$ cat config.mk
export PLATFORM = ihp-sg13g2
export DESIGN_NAME = alu_spi_master
export DESIGN_NICKNAME = d
export VERILOG_FILES = /design/src/rtl/alu_spi_master_pkg.sv /design/src/rtl/alu_spi_master_spi_bit_counter.sv /design/src/rtl/alu_spi_master.sv
export SDC_FILE = /design/constraint.sdc
export NUM_CORES = 1
export LEC_CHECK = 0
export ABC_AREA = 1
export BUFFER_PORTS_ARGS = -buffer_cell sg13g2_buf_2
export CORE_ASPECT_RATIO = 1.2
export CORE_MARGIN = 20
export CORE_UTILIZATION = 25
export DETAILED_ROUTE_END_ITERATION = 6
export HOLD_SLACK_MARGIN = 0.1
export PLACE_DENSITY = 0.51
export SLEW_MARGIN = 5
export SYNTH_ARGS = -nofsm -noshare
export SYNTH_HDL_FRONTEND = slang
export SYNTH_SLANG_ARGS = --single-unit
$ cat constraint.sdc
create_clock -name i_clock -period 1.7 [get_ports i_clock]
set_clock_uncertainty 0.15 [all_clocks]
set_input_delay 0.085 -clock i_clock [delete_from_list [all_inputs] [get_ports i_clock]]
set_output_delay 0.085 -clock i_clock [all_outputs]
set_load 0.005 [all_outputs]
$ cat src/rtl/alu_spi_master_pkg.sv
// -----------------------------------------------------------------------------
// alu_spi_master_pkg
// Shared ISA definitions for the serial ALU/shifter slaves and their bus master.
//   REGISTER_SIZE : width of operands and results
//   Instruction   : 4-bit opcode carried in the packet LSBs
//   AluPacket     : {op_2, op_1, op_code}. Because op_code is the last member
//                   of the packed struct, it lands in the LSBs and goes out first
//                   on a serial link.
// -----------------------------------------------------------------------------
package alu_spi_master_pkg;

    localparam int REGISTER_SIZE = 16;

    typedef enum logic [3:0] {
        OP_ADD = 4'h0,
        OP_SUB = 4'h1,
        OP_AND = 4'h2,
        OP_OR  = 4'h3,
        OP_ROL = 4'h4,
        OP_ROR = 4'h5,
        OP_SHL = 4'h6,
        OP_SHR = 4'h7
    } Instruction;

    typedef struct packed {
        logic [REGISTER_SIZE-1:0] op_2;
        logic [REGISTER_SIZE-1:0] op_1;
        Instruction               op_code;
    } AluPacket;

endpackage

$ cat src/rtl/alu_spi_master_spi_bit_counter.sv
// -----------------------------------------------------------------------------
// spi_bit_counter
// Up-counter with a synchronous clear and a terminal-count flag. The master uses
// one instance for serial bit positions and another for the ready-flag timeout.
//   i_clock    : rising-edge clock
//   i_reset    : synchronous, active-low reset
//   i_load     : clear the count to zero (takes priority over i_enable)
//   i_enable   : advance the count by one
//   i_terminal : value at which o_done is asserted
//   o_done     : count equals i_terminal
// -----------------------------------------------------------------------------
module spi_bit_counter #(
    parameter int W = 8
) (
    input  logic         i_clock,
    input  logic         i_reset,
    input  logic         i_load,
    input  logic         i_enable,
    input  logic [W-1:0] i_terminal,
    output logic         o_done
);

    logic [W-1:0] r_count;

    always_ff @(posedge i_clock) begin
        if (!i_reset) begin
            r_count <= '0;
        end else if (i_load) begin
            r_count <= '0;
        end else if (i_enable) begin
            r_count <= r_count + W'(1);
        end
    end

    assign o_done = (r_count == i_terminal);

endmodule

$ cat src/rtl/alu_spi_master.sv
// -----------------------------------------------------------------------------
// alu_spi_master
// Bus master for the serial ALU/shifter slaves. It takes one operation from the
// host, sends it to one slave as a start bit followed by the AluPacket (LSB
// first), waits for the slave's ready flag on MISO, then shifts in the result
// (LSB first) and presents it on the response port. One transaction in flight.
//   i_clock / i_reset        : clock, synchronous active-low reset
//   i_req_valid/o_req_ready  : request handshake (ready only while idle)
//   i_req_slave              : target slave; out-of-range gives an error response
//   i_req_op/_op_1/_op_2     : opcode and operands
//   o_rsp_valid/i_rsp_ready  : response handshake, held until accepted
//   o_rsp_data/o_rsp_error   : result (0 on error), error = timeout or bad index
//   o_mosi, o_nss, i_miso    : serial bus, o_nss active-low, at most one low
// -----------------------------------------------------------------------------
module alu_spi_master
    import alu_spi_master_pkg::*;
#(
    parameter  int NUM_SLAVES = 4,
    parameter  int TIMEOUT    = 255,
    // One extra bit so the host can present indices beyond the populated
    // slaves; those are answered with an error instead of aliasing onto a slave.
    localparam int SEL_W      = $clog2(NUM_SLAVES) + 1,
    localparam int PKT_W      = $bits(AluPacket)
) (
    input  logic                     i_clock,
    input  logic                     i_reset,
    input  logic                     i_req_valid,
    output logic                     o_req_ready,
    input  logic [SEL_W-1:0]         i_req_slave,
    input  Instruction               i_req_op,
    input  logic [REGISTER_SIZE-1:0] i_req_op_1,
    input  logic [REGISTER_SIZE-1:0] i_req_op_2,
    output logic                     o_rsp_valid,
    input  logic                     i_rsp_ready,
    output logic [REGISTER_SIZE-1:0] o_rsp_data,
    output logic                     o_rsp_error,
    output logic                     o_mosi,
    output logic [NUM_SLAVES-1:0]    o_nss,
    input  logic [NUM_SLAVES-1:0]    i_miso
);

    typedef enum logic [2:0] {
        ST_IDLE,
        ST_SELECT,
        ST_START,
        ST_TX,
        ST_WAIT,
        ST_RX,
        ST_DONE
    } state_t;

    localparam int                BIT_W       = $clog2(PKT_W);
    localparam int                WAIT_W      = 16;
    localparam logic [SEL_W-1:0]  SLAVE_LIMIT = SEL_W'(NUM_SLAVES);
    localparam logic [BIT_W-1:0]  TX_LAST     = BIT_W'(PKT_W - 1);
    localparam logic [BIT_W-1:0]  RX_LAST     = BIT_W'(REGISTER_SIZE - 1);
    localparam logic [WAIT_W-1:0] WAIT_LAST   = WAIT_W'(TIMEOUT - 1);

    state_t                   r_state;
    logic [PKT_W-1:0]         r_shift;
    logic [NUM_SLAVES-1:0]    r_nss;
    logic                     r_mosi;
    logic                     r_req_ready;
    logic                     r_rsp_valid;
    logic                     r_rsp_error;
    logic [REGISTER_SIZE-1:0] r_rsp_data;

    AluPacket                 w_req_pkt;
    logic [NUM_SLAVES-1:0]    w_req_sel;
    logic                     w_miso_sel;
    logic                     w_bit_load;
    logic                     w_bit_en;
    logic                     w_bit_done;
    logic [BIT_W-1:0]         w_bit_last;
    logic                     w_wait_load;
    logic                     w_wait_en;
    logic                     w_wait_done;

    assign w_req_pkt = '{op_2: i_req_op_2, op_1: i_req_op_1, op_code: i_req_op};
    assign w_req_sel = NUM_SLAVES'(1) << i_req_slave;
    // The low select line itself marks the addressed slave, so MISO is picked
    // through it; unselected lines are masked off whatever they carry.
    assign w_miso_sel = |(i_miso & ~r_nss);

    // Counters are held at zero outside the states that use them, so they
    // always start from bit 0 / wait cycle 0 on entry.
    always_comb begin
        w_bit_en    = (r_state == ST_TX) || (r_state == ST_RX);
        w_bit_load  = !w_bit_en;
        w_bit_last  = (r_state == ST_TX) ? TX_LAST : RX_LAST;
        w_wait_en   = (r_state == ST_WAIT);
        w_wait_load = !w_wait_en;
    end

    spi_bit_counter #(.W(BIT_W)) u_bit_cnt (
        .i_clock    (i_clock),
        .i_reset    (i_reset),
        .i_load     (w_bit_load),
        .i_enable   (w_bit_en),
        .i_terminal (w_bit_last),
        .o_done     (w_bit_done)
    );

    spi_bit_counter #(.W(WAIT_W)) u_wait_cnt (
        .i_clock    (i_clock),
        .i_reset    (i_reset),
        .i_load     (w_wait_load),
        .i_enable   (w_wait_en),
        .i_terminal (WAIT_LAST),
        .o_done     (w_wait_done)
    );

    always_ff @(posedge i_clock) begin
        if (!i_reset) begin
            r_state     <= ST_IDLE;
            r_shift     <= '0;
            r_nss       <= '1;
            r_mosi      <= 1'b0;
            r_req_ready <= 1'b1;
            r_rsp_valid <= 1'b0;
            r_rsp_error <= 1'b0;
            r_rsp_data  <= '0;
        end else begin
            case (r_state)
                ST_IDLE: begin
                    if (i_req_valid) begin
                        r_shift     <= w_req_pkt;
                        r_rsp_data  <= '0;
                        r_req_ready <= 1'b0;
                        if (i_req_slave >= SLAVE_LIMIT) begin
                            // Bad index: answer at once, bus untouched.
                            r_rsp_error <= 1'b1;
                            r_rsp_valid <= 1'b1;
                            r_state     <= ST_DONE;
                        end else begin
                            r_rsp_error <= 1'b0;
                            r_nss       <= ~w_req_sel;
                            r_mosi      <= 1'b0;
                            r_state     <= ST_SELECT;
                        end
                    end
                end
                ST_SELECT: begin
                    r_mosi  <= 1'b1;
                    r_state <= ST_START;
                end
                ST_START: begin
                    // Outputs are registered, so the next bit is staged one
                    // cycle ahead from the shift register's LSB.
                    r_mosi  <= r_shift[0];
                    r_shift <= r_shift >> 1;
                    r_state <= ST_TX;
                end
                ST_TX: begin
                    if (w_bit_done) begin
                        r_mosi  <= 1'b0;
                        r_state <= ST_WAIT;
                    end else begin
                        r_mosi  <= r_shift[0];
                        r_shift <= r_shift >> 1;
                    end
                end
                ST_WAIT: begin
                    if (w_miso_sel) begin
                        r_state <= ST_RX;
                    end else if (w_wait_done) begin
                        r_nss       <= '1;
                        r_rsp_error <= 1'b1;
                        r_rsp_valid <= 1'b1;
                        r_state     <= ST_DONE;
                    end
                end
                ST_RX: begin
                    // Shift in from the top: after REGISTER_SIZE bits the first
                    // received bit sits in bit 0.
                    r_rsp_data <= {w_miso_sel, r_rsp_data[REGISTER_SIZE-1:1]};
                    if (w_bit_done) begin
                        r_nss       <= '1;
                        r_rsp_valid <= 1'b1;
                        r_state     <= ST_DONE;
                    end
                end
                ST_DONE: begin
                    if (i_rsp_ready) begin
                        r_rsp_valid <= 1'b0;
                        r_req_ready <= 1'b1;
                        r_state     <= ST_IDLE;
                    end
                end
                default: begin
                    r_nss       <= '1;
                    r_mosi      <= 1'b0;
                    r_rsp_valid <= 1'b0;
                    r_req_ready <= 1'b1;
                    r_state     <= ST_IDLE;
                end
            endcase
        end
    end

    assign o_req_ready = r_req_ready;
    assign o_rsp_valid = r_rsp_valid;
    assign o_rsp_data  = r_rsp_data;
    assign o_rsp_error = r_rsp_error;
    assign o_mosi      = r_mosi;
    assign o_nss       = r_nss;

endmodule
$ cat ihp-sg13g2_excerpts/config.mk
# From ihp-sg13g2/config.mk (excerpt)
# A value set with ?= is a default, which the design's own settings replace.
export DONT_USE_CELLS += \
sg13g2_lgcp_1 \
sg13g2_sighold \
sg13g2_slgcp_1 \
sg13g2_dfrbp_2
export CORE_MARGIN ?= 17.5
export PLACE_DENSITY ?= 0.65
export MIN_ROUTING_LAYER    ?= Metal2
export MAX_ROUTING_LAYER    ?= Metal5
$ cat ihp-sg13g2_excerpts/tech.lef
# From ihp-sg13g2/lef/sg13g2_tech.lef (excerpt)
LAYER Metal2
  TYPE ROUTING ;
  DIRECTION VERTICAL ;
  PITCH 0.48 ;
  WIDTH 0.20 ;
END Metal2
LAYER Metal3
  TYPE ROUTING ;
  DIRECTION HORIZONTAL ;
  PITCH 0.42 ;
  WIDTH 0.20 ;
END Metal3
LAYER Metal4
  TYPE ROUTING ;
  DIRECTION VERTICAL ;
  PITCH 0.48 ;
  WIDTH 0.20 ;
END Metal4
LAYER Metal5
  TYPE ROUTING ;
  DIRECTION HORIZONTAL ;
  PITCH 0.42 ;
  WIDTH 0.20 ;
END Metal5
# From ihp-sg13g2/lef/sg13g2_stdcell.lef (excerpt)
SITE CoreSite
  CLASS CORE ;
  SIZE 0.48 BY 3.78 ;
END CoreSite
$ cat ihp-sg13g2_excerpts/setRC.tcl
# From ihp-sg13g2/setRC.tcl (excerpt)
# kohm/um and pF/um, for estimates until the routed wires are extracted.
set_layer_rc -layer Metal2 -resistance 2.53519E-03 -capacitance 1.69121E-04
set_layer_rc -layer Metal3 -resistance 1.54329E-03 -capacitance 1.82832E-04
set_layer_rc -layer Metal4 -resistance 6.31424E-04 -capacitance 1.66454E-04
set_layer_rc -layer Metal5 -resistance 6.84051E-04 -capacitance 8.57431E-05
set_wire_rc -signal -resistance 2.07259E-03 -capacitance 1.73072E-04
set_wire_rc -clock -resistance 2.48603E-03 -capacitance 1.44812E-04
$ cat ihp-sg13g2_excerpts/cells.lib
/* An excerpt, not the whole library; the values are those that the flow read. It holds, for a
   selection of cell families, the type with the most instances after synthesis. Some cells of the
   worst setup path after layout are included. Some of that path's arcs have their delay table, with
   only the index points near the path's slews and loads. Further tables are examples, with their
   first few index points only. Other cells, attributes and tables are omitted. */
/* ihp-sg13g2/lib/sg13g2_stdcell_typ_1p20V_25C.lib */
library (sg13g2_stdcell_typ_1p20V_25C) {
  delay_model : table_lookup;
  capacitive_load_unit (1,pf);
  leakage_power_unit : "1pW";
  time_unit : "1ns";
  voltage_unit : "1V";
  nom_temperature : 25;
  nom_voltage : 1.2;
  operating_conditions (sg13g2_stdcell_typ_1p20V_25C) {
    process : 1;
    temperature : 25;
    voltage : 1.2;
  }
  lu_table_template (TIMING_DELAY_7x7ds1) {
    variable_1 : input_net_transition;
    variable_2 : total_output_net_capacitance;
  }
  power_lut_template (passive_POWER_7x1ds1) {
    variable_1 : input_transition_time;
  }
  cell (sg13g2_a21oi_1) {
    area : 9.072;
    cell_leakage_power : 114.477;
    pin (Y) {
      direction : "output";
      function : "!((A1*A2)+B1)";
      timing () {
        related_pin : "A1";
        timing_sense : negative_unate;
        timing_type : combinational;
        cell_fall (TIMING_DELAY_7x7ds1) {
          index_1 ("0.0186, 0.0966");
          index_2 ("0.001, 0.0234");
          values ( \
            "0.0394872, 0.134277", \
            "0.0686326, 0.176287" \
          );
        }
      }
    }
    pin (A1) {
      direction : "input";
      capacitance : 0.00301392;
    }
    pin (A2) {
      direction : "input";
      capacitance : 0.00304949;
    }
    pin (B1) {
      direction : "input";
      capacitance : 0.00287829;
    }
  }
  cell (sg13g2_buf_1) {
    area : 7.2576;
    pin (X) {
      direction : "output";
      function : "A";
      timing () {
        related_pin : "A";
        timing_sense : positive_unate;
        timing_type : combinational;
        cell_rise (TIMING_DELAY_7x7ds1) {
          index_1 ("0.0186, 0.0966, 0.174, 0.3294");
          index_2 ("0.001, 0.0234, 0.039");
          values ( \
            "0.0497009, 0.115315, 0.158891", \
            "0.0829743, 0.149228, 0.192875", \
            "0.103788, 0.170779, 0.214343", \
            "0.132908, 0.202704, 0.246186" \
          );
        }
      }
    }
    pin (A) {
      direction : "input";
      capacitance : 0.00226339;
    }
  }
  cell (sg13g2_dfrbpq_1) {
    area : 48.9888;
    cell_leakage_power : 510.516;
    pin (Q) {
      direction : "output";
      function : "IQ";
      timing () {
        related_pin : "CLK";
        timing_sense : non_unate;
        timing_type : rising_edge;
        cell_rise (TIMING_DELAY_7x7ds1) {
          index_1 ("0.0186, 0.0966, 0.174");
          index_2 ("0.0234, 0.039");
          values ( \
            "0.221556, 0.264872", \
            "0.259702, 0.303134", \
            "0.28525, 0.328671" \
          );
        }
      }
    }
    pin (CLK) {
      direction : "input";
      capacitance : 0.00276968;
      internal_power () {
        rise_power (passive_POWER_7x1ds1) {
          index_1 ("0.0186, 0.0966, 0.174");
          values ( \
            "0.0110468, 0.0106605, 0.0106869" \
          );
        }
      }
    }
    pin (D) {
      direction : "input";
      capacitance : 0.00141962;
    }
    pin (RESET_B) {
      direction : "input";
      capacitance : 0.00508666;
    }
    ff (IQ,IQN) {
      clear : "RESET_B'";
      clocked_on : "CLK";
      next_state : "D";
    }
  }
  cell (sg13g2_inv_4) {
    area : 10.8864;
    pin (Y) {
      direction : "output";
      function : "!(A)";
      timing () {
        related_pin : "A";
        timing_sense : negative_unate;
        timing_type : combinational;
        cell_rise (TIMING_DELAY_7x7ds1) {
          index_1 ("0.0186, 0.0966, 0.174");
          index_2 ("0.001, 0.0936, 0.156");
          values ( \
            "0.01671, 0.0844096, 0.127816", \
            "0.031066, 0.126824, 0.17191", \
            "0.0379709, 0.16034, 0.210845" \
          );
        }
      }
    }
    pin (A) {
      direction : "input";
      capacitance : 0.0112211;
    }
  }
  cell (sg13g2_nand2_2) {
    area : 10.8864;
    pin (Y) {
      direction : "output";
      function : "!(A*B)";
      timing () {
        related_pin : "A";
        timing_sense : negative_unate;
        timing_type : combinational;
        cell_fall (TIMING_DELAY_7x7ds1) {
          index_1 ("0.0186, 0.0966, 0.174");
          index_2 ("0.001, 0.0468, 0.078");
          values ( \
            "0.027759, 0.128487, 0.194985", \
            "0.0486642, 0.169885, 0.237191", \
            "0.0604594, 0.205843, 0.277278" \
          );
        }
      }
    }
    pin (A) {
      direction : "input";
      capacitance : 0.00559162;
    }
    pin (B) {
      direction : "input";
      capacitance : 0.00571313;
    }
  }
  cell (sg13g2_nor2_1) {
    area : 7.2576;
    cell_leakage_power : 82.9235;
    pin (Y) {
      direction : "output";
      function : "!(A+B)";
      timing () {
        related_pin : "B";
        timing_sense : negative_unate;
        timing_type : combinational;
        cell_rise (TIMING_DELAY_7x7ds1) {
          index_1 ("0.0966, 0.174");
          index_2 ("0.001, 0.0234");
          values ( \
            "0.0583183, 0.203188", \
            "0.0706742, 0.236449" \
          );
        }
      }
    }
    pin (A) {
      direction : "input";
      capacitance : 0.00304068;
    }
    pin (B) {
      direction : "input";
      capacitance : 0.00291906;
    }
  }
}
* Yosys cells after proc, flatten, opt, wreduce, memory -nomap -nowiden
Cells that the tools add are included.
** Word-level totals
- Register bits after elaboration :: 85
- Input bits :: 47
- Output and inout port bits :: 24
- Word-level logic and storage cells :: 96
** Cells by class
- Add/subtract/negate cells :: 2
- $lt $le $gt $ge :: 1
- Eq/ne operators :: 18
- Shifts and indexed selects :: 1
- Muxes and demuxes :: 37
- Bitwise gates (word level) :: 7
- Reductions and logical operators :: 20
** Operator list (number)
- $pmux 36 s3 :: 1
- $mux 36 :: 2
- $pmux 16 s2 :: 1
- $mux 3 :: 7
- $pmux 3 s7 :: 1
- $mux 4 :: 5
- $add 16x1->16 const B :: 1
- $eq 16x8->1 const B :: 1
- $mux 16 :: 1
- $pmux 4 s4 :: 1
- $ne 2x2->1 const B :: 7
- $mux 1 :: 13
- $pmux 1 s5 :: 2
- $eq 3x3->1 const B :: 3
- $reduce_and 3->1 :: 3
- $not 4->4 :: 2
- $reduce_or 4->1 :: 2
- $reduce_and 7->1 :: 1
- $add 6x1->6 const B :: 1
- $eq 3x2->1 const B :: 2
- $eq 6x6->1 :: 1
- $mux 6 :: 1
- $reduce_and 2->1 :: 3
- $reduce_and 6->1 :: 1
- other kinds (17) :: 23

* Logic depth before layout (Yosys ltp)
- Depth in word-level cells :: 5
- Depth in mapped cells :: 11
- Depth with buffers taken out :: 11

* Cells and area by module
A second synthesis with hierarchy kept.
** Unflattened totals
- Cell total of the unflattened synthesis :: 591
- Area, all modules :: 8674.1 um^2
** By module, submodules not included
- alu_spi_master :: times used 1, cells each 436, area an instance 6358.9 um^2, sequential area each 3086.3 um^2
- spi_bit_counter (u_wait_cnt) :: times used 1, cells each 109, area an instance 1658.4 um^2, sequential area each 783.8 um^2
- spi_bit_counter (u_bit_cnt) :: times used 1, cells each 46, area an instance 656.8 um^2, sequential area each 293.9 um^2

* Least setup slack after synthesis
OpenSTA, ideal clock, no wires.
- Kind :: register to register
- From :: register u_wait_cnt.r_count[0]
- To :: register u_wait_cnt.r_count[15]
- Setup time :: 0.119 ns
- Data arrival time :: 1.013 ns
- Required time :: 1.431 ns
- Setup slack :: 0.418 ns
- Stages on the path, launching flop included :: 10
- Path buffers :: 0
- Period minus slack after synthesis :: 1.282 ns
- Cell sequence :: dfrbpq_1 > nand2_2 > nor2_2 > nand3_1 > nor3_2 > nand3_1 > nor2b_2 > nand2_2 > nand2_2 > nor2b_2
** Between the ends
- Longest elaborated chain between the ends :: 1
** RTL lines
- from (decl) :: line alu_spi_master_spi_bit_counter.sv:23 : logic [W-1:0] r_count;
- from (signal assigned) :: line alu_spi_master_spi_bit_counter.sv:31 : r_count <= r_count + W'(1);
- $add 16x1->16 :: line alu_spi_master_spi_bit_counter.sv:31
No other way between the ends.
A chain may end at the register's enable or synchronous reset.

* Worst setup path after layout
- From :: register r_state[1]
- To :: register r_shift[19]
** Between the ends
- Longest elaborated chain between the ends :: 5
- Elaborated cells on any way between the ends :: 10
- Those cells by class :: eq/ne: 5; mux: 2; reduce/logical: 3
** RTL lines
- from (decl) :: line alu_spi_master.sv:59 : state_t r_state;
- from (signal assigned) :: line alu_spi_master.sv:115 : r_state <= ST_IDLE;
- from (signal assigned) :: line alu_spi_master.sv:134 : r_state <= ST_DONE;
- from (signal assigned) :: line alu_spi_master.sv:139 : r_state <= ST_SELECT;
- $eq 3x2->1 :: line alu_spi_master.sv:90, alu_spi_master.sv:124
- $mux 6 :: line alu_spi_master.sv:90 : w_bit_last = (r_state == ST_TX) ? TX_LAST : RX_LAST;
- $eq 6x6->1 :: line alu_spi_master_spi_bit_counter.sv:35 : assign o_done = (r_count == i_terminal);
- $ne 2x2->1 (no source line)
- $reduce_and 3->1 (no source line)
- to (signal assigned) :: line alu_spi_master.sv:127 : r_shift <= w_req_pkt;
- to (signal assigned) :: line alu_spi_master.sv:151 : r_shift <= r_shift >> 1;
- to (signal assigned) :: line alu_spi_master.sv:160 : r_shift <= r_shift >> 1;
- to (decl) :: line alu_spi_master.sv:60 : logic [PKT_W-1:0] r_shift;
Parallel ways exist; a longest one is shown, timed or not.

* Use of the excerpt's cells after synthesis
** Instances and area
- dfrbpq_1 :: number 85, area of all instances 4164.0 um^2
- a21oi_1 :: number 80, area of all instances 725.8 um^2
- nor2_1 :: number 62, area of all instances 450.0 um^2
- buf_1 :: number 21, area of all instances 152.4 um^2
- nand2_2 :: number 5, area of all instances 54.4 um^2
- inv_4 :: number 1, area of all instances 10.9 um^2
- other types (18) :: number 243, area of all instances 2080.5 um^2
- total :: number 497, area of all instances 7638.0 um^2

* Cell delays on the worst setup path of the routed design
Extracted parasitics: loads include the wires, and delays are computed at the effective capacitance, not at the whole load.
** Start of the path
- Kind :: register to register
- Clock arrival at the launching flip-flop :: 0.2971 ns
** Arc by arc
- dfrbpq_1 :: arc CLK -> Q, transitions rise -> rise, wire delay to the input 0.0000 ns, slew at the input 0.0292 ns, fanout 7, load capacitance 0.0334 pF, arc delay 0.2542 ns
- nand2_1 :: arc B -> Y, transitions rise -> fall, wire delay to the input 0.0004 ns, slew at the input 0.1408 ns, fanout 3, load capacitance 0.0133 pF, arc delay 0.1311 ns
- nor2_1 :: arc B -> Y, transitions fall -> rise, wire delay to the input 0.0001 ns, slew at the input 0.0983 ns, fanout 3, load capacitance 0.0129 pF, arc delay 0.1357 ns
- nand2_1 :: arc B -> Y, transitions rise -> fall, wire delay to the input 0.0001 ns, slew at the input 0.1294 ns, fanout 1, load capacitance 0.0033 pF, arc delay 0.0772 ns
- nand3_1 :: arc A -> Y, transitions fall -> rise, wire delay to the input 0.0000 ns, slew at the input 0.0430 ns, fanout 2, load capacitance 0.0074 pF, arc delay 0.0529 ns
- nand2b_1 :: arc A_N -> Y, transitions rise -> rise, wire delay to the input 0.0001 ns, slew at the input 0.0532 ns, fanout 1, load capacitance 0.0067 pF, arc delay 0.0836 ns
- nand2_2 :: arc A -> Y, transitions rise -> fall, wire delay to the input 0.0000 ns, slew at the input 0.0490 ns, fanout 2, load capacitance 0.0176 pF, arc delay 0.0752 ns
- inv_4 :: arc A -> Y, transitions fall -> rise, wire delay to the input 0.0003 ns, slew at the input 0.0742 ns, fanout 8, load capacitance 0.0512 pF, arc delay 0.0734 ns
- buf_1 :: arc A -> X, transitions rise -> rise, wire delay to the input 0.0016 ns, slew at the input 0.0680 ns, fanout 8, load capacitance 0.0351 pF, arc delay 0.1691 ns
- buf_1 :: arc A -> X, transitions rise -> rise, wire delay to the input 0.0005 ns, slew at the input 0.1485 ns, fanout 4, load capacitance 0.0166 pF, arc delay 0.1434 ns
- a21oi_1 :: arc A1 -> Y, transitions rise -> fall, wire delay to the input 0.0002 ns, slew at the input 0.0774 ns, fanout 1, load capacitance 0.0033 pF, arc delay 0.0723 ns
** At the end point
- Data arrival time :: 1.5685 ns
- Required time :: 1.7247 ns
- Setup slack :: 0.1562 ns

==> run_results.csv <==
group,metric,value,unit
run_status,outcome,"complete, but fails checks",
run_status,failed_checks,"fanout limit",
logic_synthesis,yosys-top-cells-count,"sg13g2_dfrbpq_1, sg13g2_a21oi_1, sg13g2_nor2_1",
logic_synthesis,syn_avg_cell_area,15.4,µm²
global_route,grt_max_degree,17,
placed_design,port_buffers,70,
floorplanning,floorplan.rows,49,
timing,max_clock_freq,648,MHz
setup_path,timing.critical_path.to,"r_shift[19]$_SDFFE_PN0P_",
setup_path,worstPathCellList,"nand2_1, nor2_1, nand2_1, nand3_1, nand2b_1, nand2_2, inv_4, buf_1, buf_1, a21oi_1",
floorplanning,design.die.area,46200,µm²
global_route,global_route.overflow_total,0,
setup_path,crit_path_top_delay_cell,"sg13g2_dfrbpq_1",
floorplanning,floorplan.die.width,200,µm
floorplanning,start_util,25.9,%
setup_path,setup.worst_path.start,"r_state[1]$_SDFFE_PN0P_",
logic_synthesis,synthDominantAreaCellType,"sg13g2_dfrbpq_1",
clock_network,post-cts-setup-buffers,0,
placed_design,replace_congestion,0.516,
logic_synthesis,top_cells_by_area_in_the_synthesized_netlist,"sg13g2_dfrbpq_1, sg13g2_a21oi_1, sg13g2_nor2_1",
pwr,leakage_power,1240,nW
timing,max_slew_margin,91.5,%
detailed_routing,post-route-drc-count,0,
logic_synthesis,share_of_the_synthesized_area_in_compound_gates_ao_oa_aoi_oai,17.0,%
detailed_routing,metal4_wirelength,125,µm
clock_network,cts_num_sinks,85,
layout,layout.filler_cells,1940,
timing,setup_viol,0,
clock_network,cts_tree,"built",
logic_synthesis,synthesis.yosys.warnings,1,
timing,tns,0,ns
clock_network,cts_root_buffer,"sg13g2_buf_8",
detailed_routing,detail_route.wl_per_cell,20.0,µm
global_route,grtUsageTotal,4.45,%
clock_network,cts-root-to-sink-buffers,2,
timing,timing.final.ws_setup,0.156,ns
timing,rsz0062_at_grt,"no",
pwr,power-per-cell-area,701,nW/µm²
setup_path,timing.reg2reg.worst_path_depth,10,
floorplanning,chipHeight,231,µm
pwr,vdd_ir_drop_max,9320,µV
detailed_routing,detail_route.first_pass.iterations,4,
global_route,grt_first_pass_wirelength,24100,µm
logic_synthesis,synth_comb_area_leader,"simple AND/OR/NAND/NOR gates",
timing,fanout_violations,1,
logic_synthesis,synth_top_area_share,54.5,%
floorplanning,tapcell.inserted,0,
logic_synthesis,yosysSeqAreaShare,54.5,%
detailed_routing,detail-route-antenna-nets,0,
timing,period_minus_slack,1.54,ns
logic_synthesis,syn_inst,497,
setup_path,worstReg2RegStart,"r_state[1]$_SDFFE_PN0P_",
placed_design,placed_cell_count,666,
logic_synthesis,post_synth_xor_area_fraction,0,%
layout,design.final.nets,779,
setup_path,worstSetupEndpointType,"flop",
setup_path,critPathMaxFanout,8,
detailed_routing,wl,14800,µm
layout,post_route_cells_drive_above_1_share,15.2,%
detailed_routing,drt_iter0_markers,91,
logic_synthesis,synth-main-ff-cell,"sg13g2_dfrbpq_1",
setup_path,cpPeakStageDelay,0.25,ns
clock_network,cts-buffers-inserted,17,
floorplanning,io_pins,71,
layout,final_non_filler_cells,741,
logic_synthesis,synth-simple-area-share,22.5,%
logic_synthesis,netlist_area,7640,µm²
global_route,grt_antenna_before_repair,0,
placed_design,dpl_worst_slack,0.142,ns
hold_path,min_path_type,"primary input to flop",
detailed_routing,post_drt_via_cell_ratio,5.07,
detailed_routing,wl_metal2,7750,µm
job,maxCapViolCount,0,
setup_path,timing_worst_setup_path_type,"flop to flop",
timing,final_hold_viol_count,0,
clock_network,htree_levels,4,
setup_path,r2r_setup_slack,0.16,ns
detailed_routing,metal3WireLength,6960,µm
setup_path,worst_ep_required_time,1.72,ns
layout,areaGrowthSynthToFinish,39.1,%
layout,antenna_cells_inserted,0,
logic_synthesis,synthDistinctLibCells,24,
clock_network,worst_skew_pair.late_latency,0.30,ns
floorplanning,core_area,29500,µm²
global_route,grt_pass1_vias,4117,
timing,worst-slew-pin-transition,0.214,ns
timing,final-max-slew-violation-count,0,
detailed_routing,vias,3760,
clock_network,clock_slew_at_the_register_clock_pins_of_the_worst_setup_and_hold_paths,0.03,ns
timing,finalCritPeriodShare,90.8,%
logic_synthesis,ys_ff_latch,85,
placed_design,dp.final_hpwl,11600,µm
setup_path,r2r_end,"r_shift[19]$_SDFFE_PN0P_",
logic_synthesis,synth_most_common_cell,"sg13g2_dfrbpq_1",
setup_path,worstSetupStartpointType,"flop",
logic_synthesis,muxShareOfSynthArea,0,%
setup_path,critical_path_arrival,1.57,ns
-- worst min path at each step --
stage | depth (start not counted) | end | start | slack, ns
after floorplan | 2 | r_shift[35]$_SDFFE_PN0P_ | i_req_op_2[15] | 0.06
after global placement | 1 | u_bit_cnt.r_count[0]$_SDFF_PN0_ | u_bit_cnt.r_count[0]$_SDFF_PN0_ | 0.11
after detailed placement | 1 | u_bit_cnt.r_count[0]$_SDFF_PN0_ | u_bit_cnt.r_count[0]$_SDFF_PN0_ | 0.11
after CTS | 5 | r_state[0]$_SDFFE_PN0P_ | i_miso[3] | 0.11
after global routing | 5 | o_rsp_data[15]$_SDFFE_PN0P_ | i_miso[3] | 0.10
final | 5 | o_rsp_data[15]$_SDFFE_PN0P_ | i_miso[3] | 0.06
-- worst max-delay path: cells and delay by family, from the launching register on --
kind | cells | cell delay (ns)
compound gates | 1 | 0.07
simple gates | 6 | 0.56
flops | 1 | 0.25
buf+inv | 3 | 0.38
-- area by class of cell --
class                   count  area (µm²)  share of cell area [%]
clock buffers              17         749                    7.05
flip-flops and latches     85        4160                    39.2
inverters                  40         223                    2.10
tie cells                  85         617                    5.81
clock inverters            11        59.9                   0.564
repair buffers            160        1770                    16.7
multi-input cells         343        3040                    28.6
-- cell families (layout without fill, tap and decap cells) --
family	after synthesis	after routing
AOI/OAI and AO/OA	139	139
buffers and inverters	68	228
DFF	85	85
other	1	85
and+or+nand+nor	204	204
-- cells in the final DEF (no fill, tap or decap), types with 6 or more instances in the layout --
| cell type | instances |
|---|---|
| sg13g2_dfrbpq_1 | 85 |
| sg13g2_tiehi | 85 |
| sg13g2_a21oi_1 | 80 |
| sg13g2_buf_2 | 75 |
| sg13g2_nor2_1 | 59 |
| sg13g2_inv_1 | 50 |
| sg13g2_dlygate4sd3_1 | 47 |
| sg13g2_nor2b_1 | 41 |
| sg13g2_o21ai_1 | 40 |
| sg13g2_buf_1 | 35 |
| sg13g2_nand2_1 | 34 |
| sg13g2_nor3_1 | 26 |
| sg13g2_nand3_1 | 19 |
| sg13g2_a22oi_1 | 17 |
| sg13g2_buf_16 | 16 |
| sg13g2_nor2_2 | 6 |
| sg13g2_nand2_2 | 6 |
-- per-stage QoR --
step / util, % / hold WS, ns / area [µm²] / total power, mW
2_1_floorplan: - / 0.0568 / 8250 / 4.69
3_3_place_gp: 30.6 / 0.109 / 9030 / 5.26
3_5_place_dp: 30.6 / 0.111 / 9030 / 5.29
4_1_cts: 36.0 / 0.110 / 10600 / 7.53
5_1_grt: 36.0 / 0.104 / 10600 / 7.88
6_report: 36.0 / 0.0596 / 10600 / 7.45
-- where the power goes --
| part | total [mW] | internal (mW) | switching (mW) |
|---|---|---|---|
| Sequential | 3.62 | 3.41 | 0.206 |
| Combinational | 1.74 | 0.727 | 1.01 |
| Clock | 2.09 | 1.43 | 0.660 |
-- state kept, by name, summed over array words and instances (netlist names) --
register            cells
r_state                 3
r_shift                36
o_nss                   4
o_rsp_data             16
o_req_ready             1
u_bit_cnt.r_count       6
o_mosi                  1
o_rsp_error             1
o_rsp_valid             1
u_wait_cnt.r_count     16
-- repair_timing --
item,CTS,global route
endpoints found under the setup margin,0,11
hold buffers,49,0
resized for setup,0,6
endpoints found under the hold margin,69,0
-- per-layer routing --
metal   share of wire [%]  GRT usage, %  vias up
Metal1                  -             -     2131
Metal2                 52          10.4     1601
Metal3                 47          7.66       28
Metal4               0.84             0        0
Metal5                  0             0        -
No activity file was read; power rests on OpenSTA's default activity.
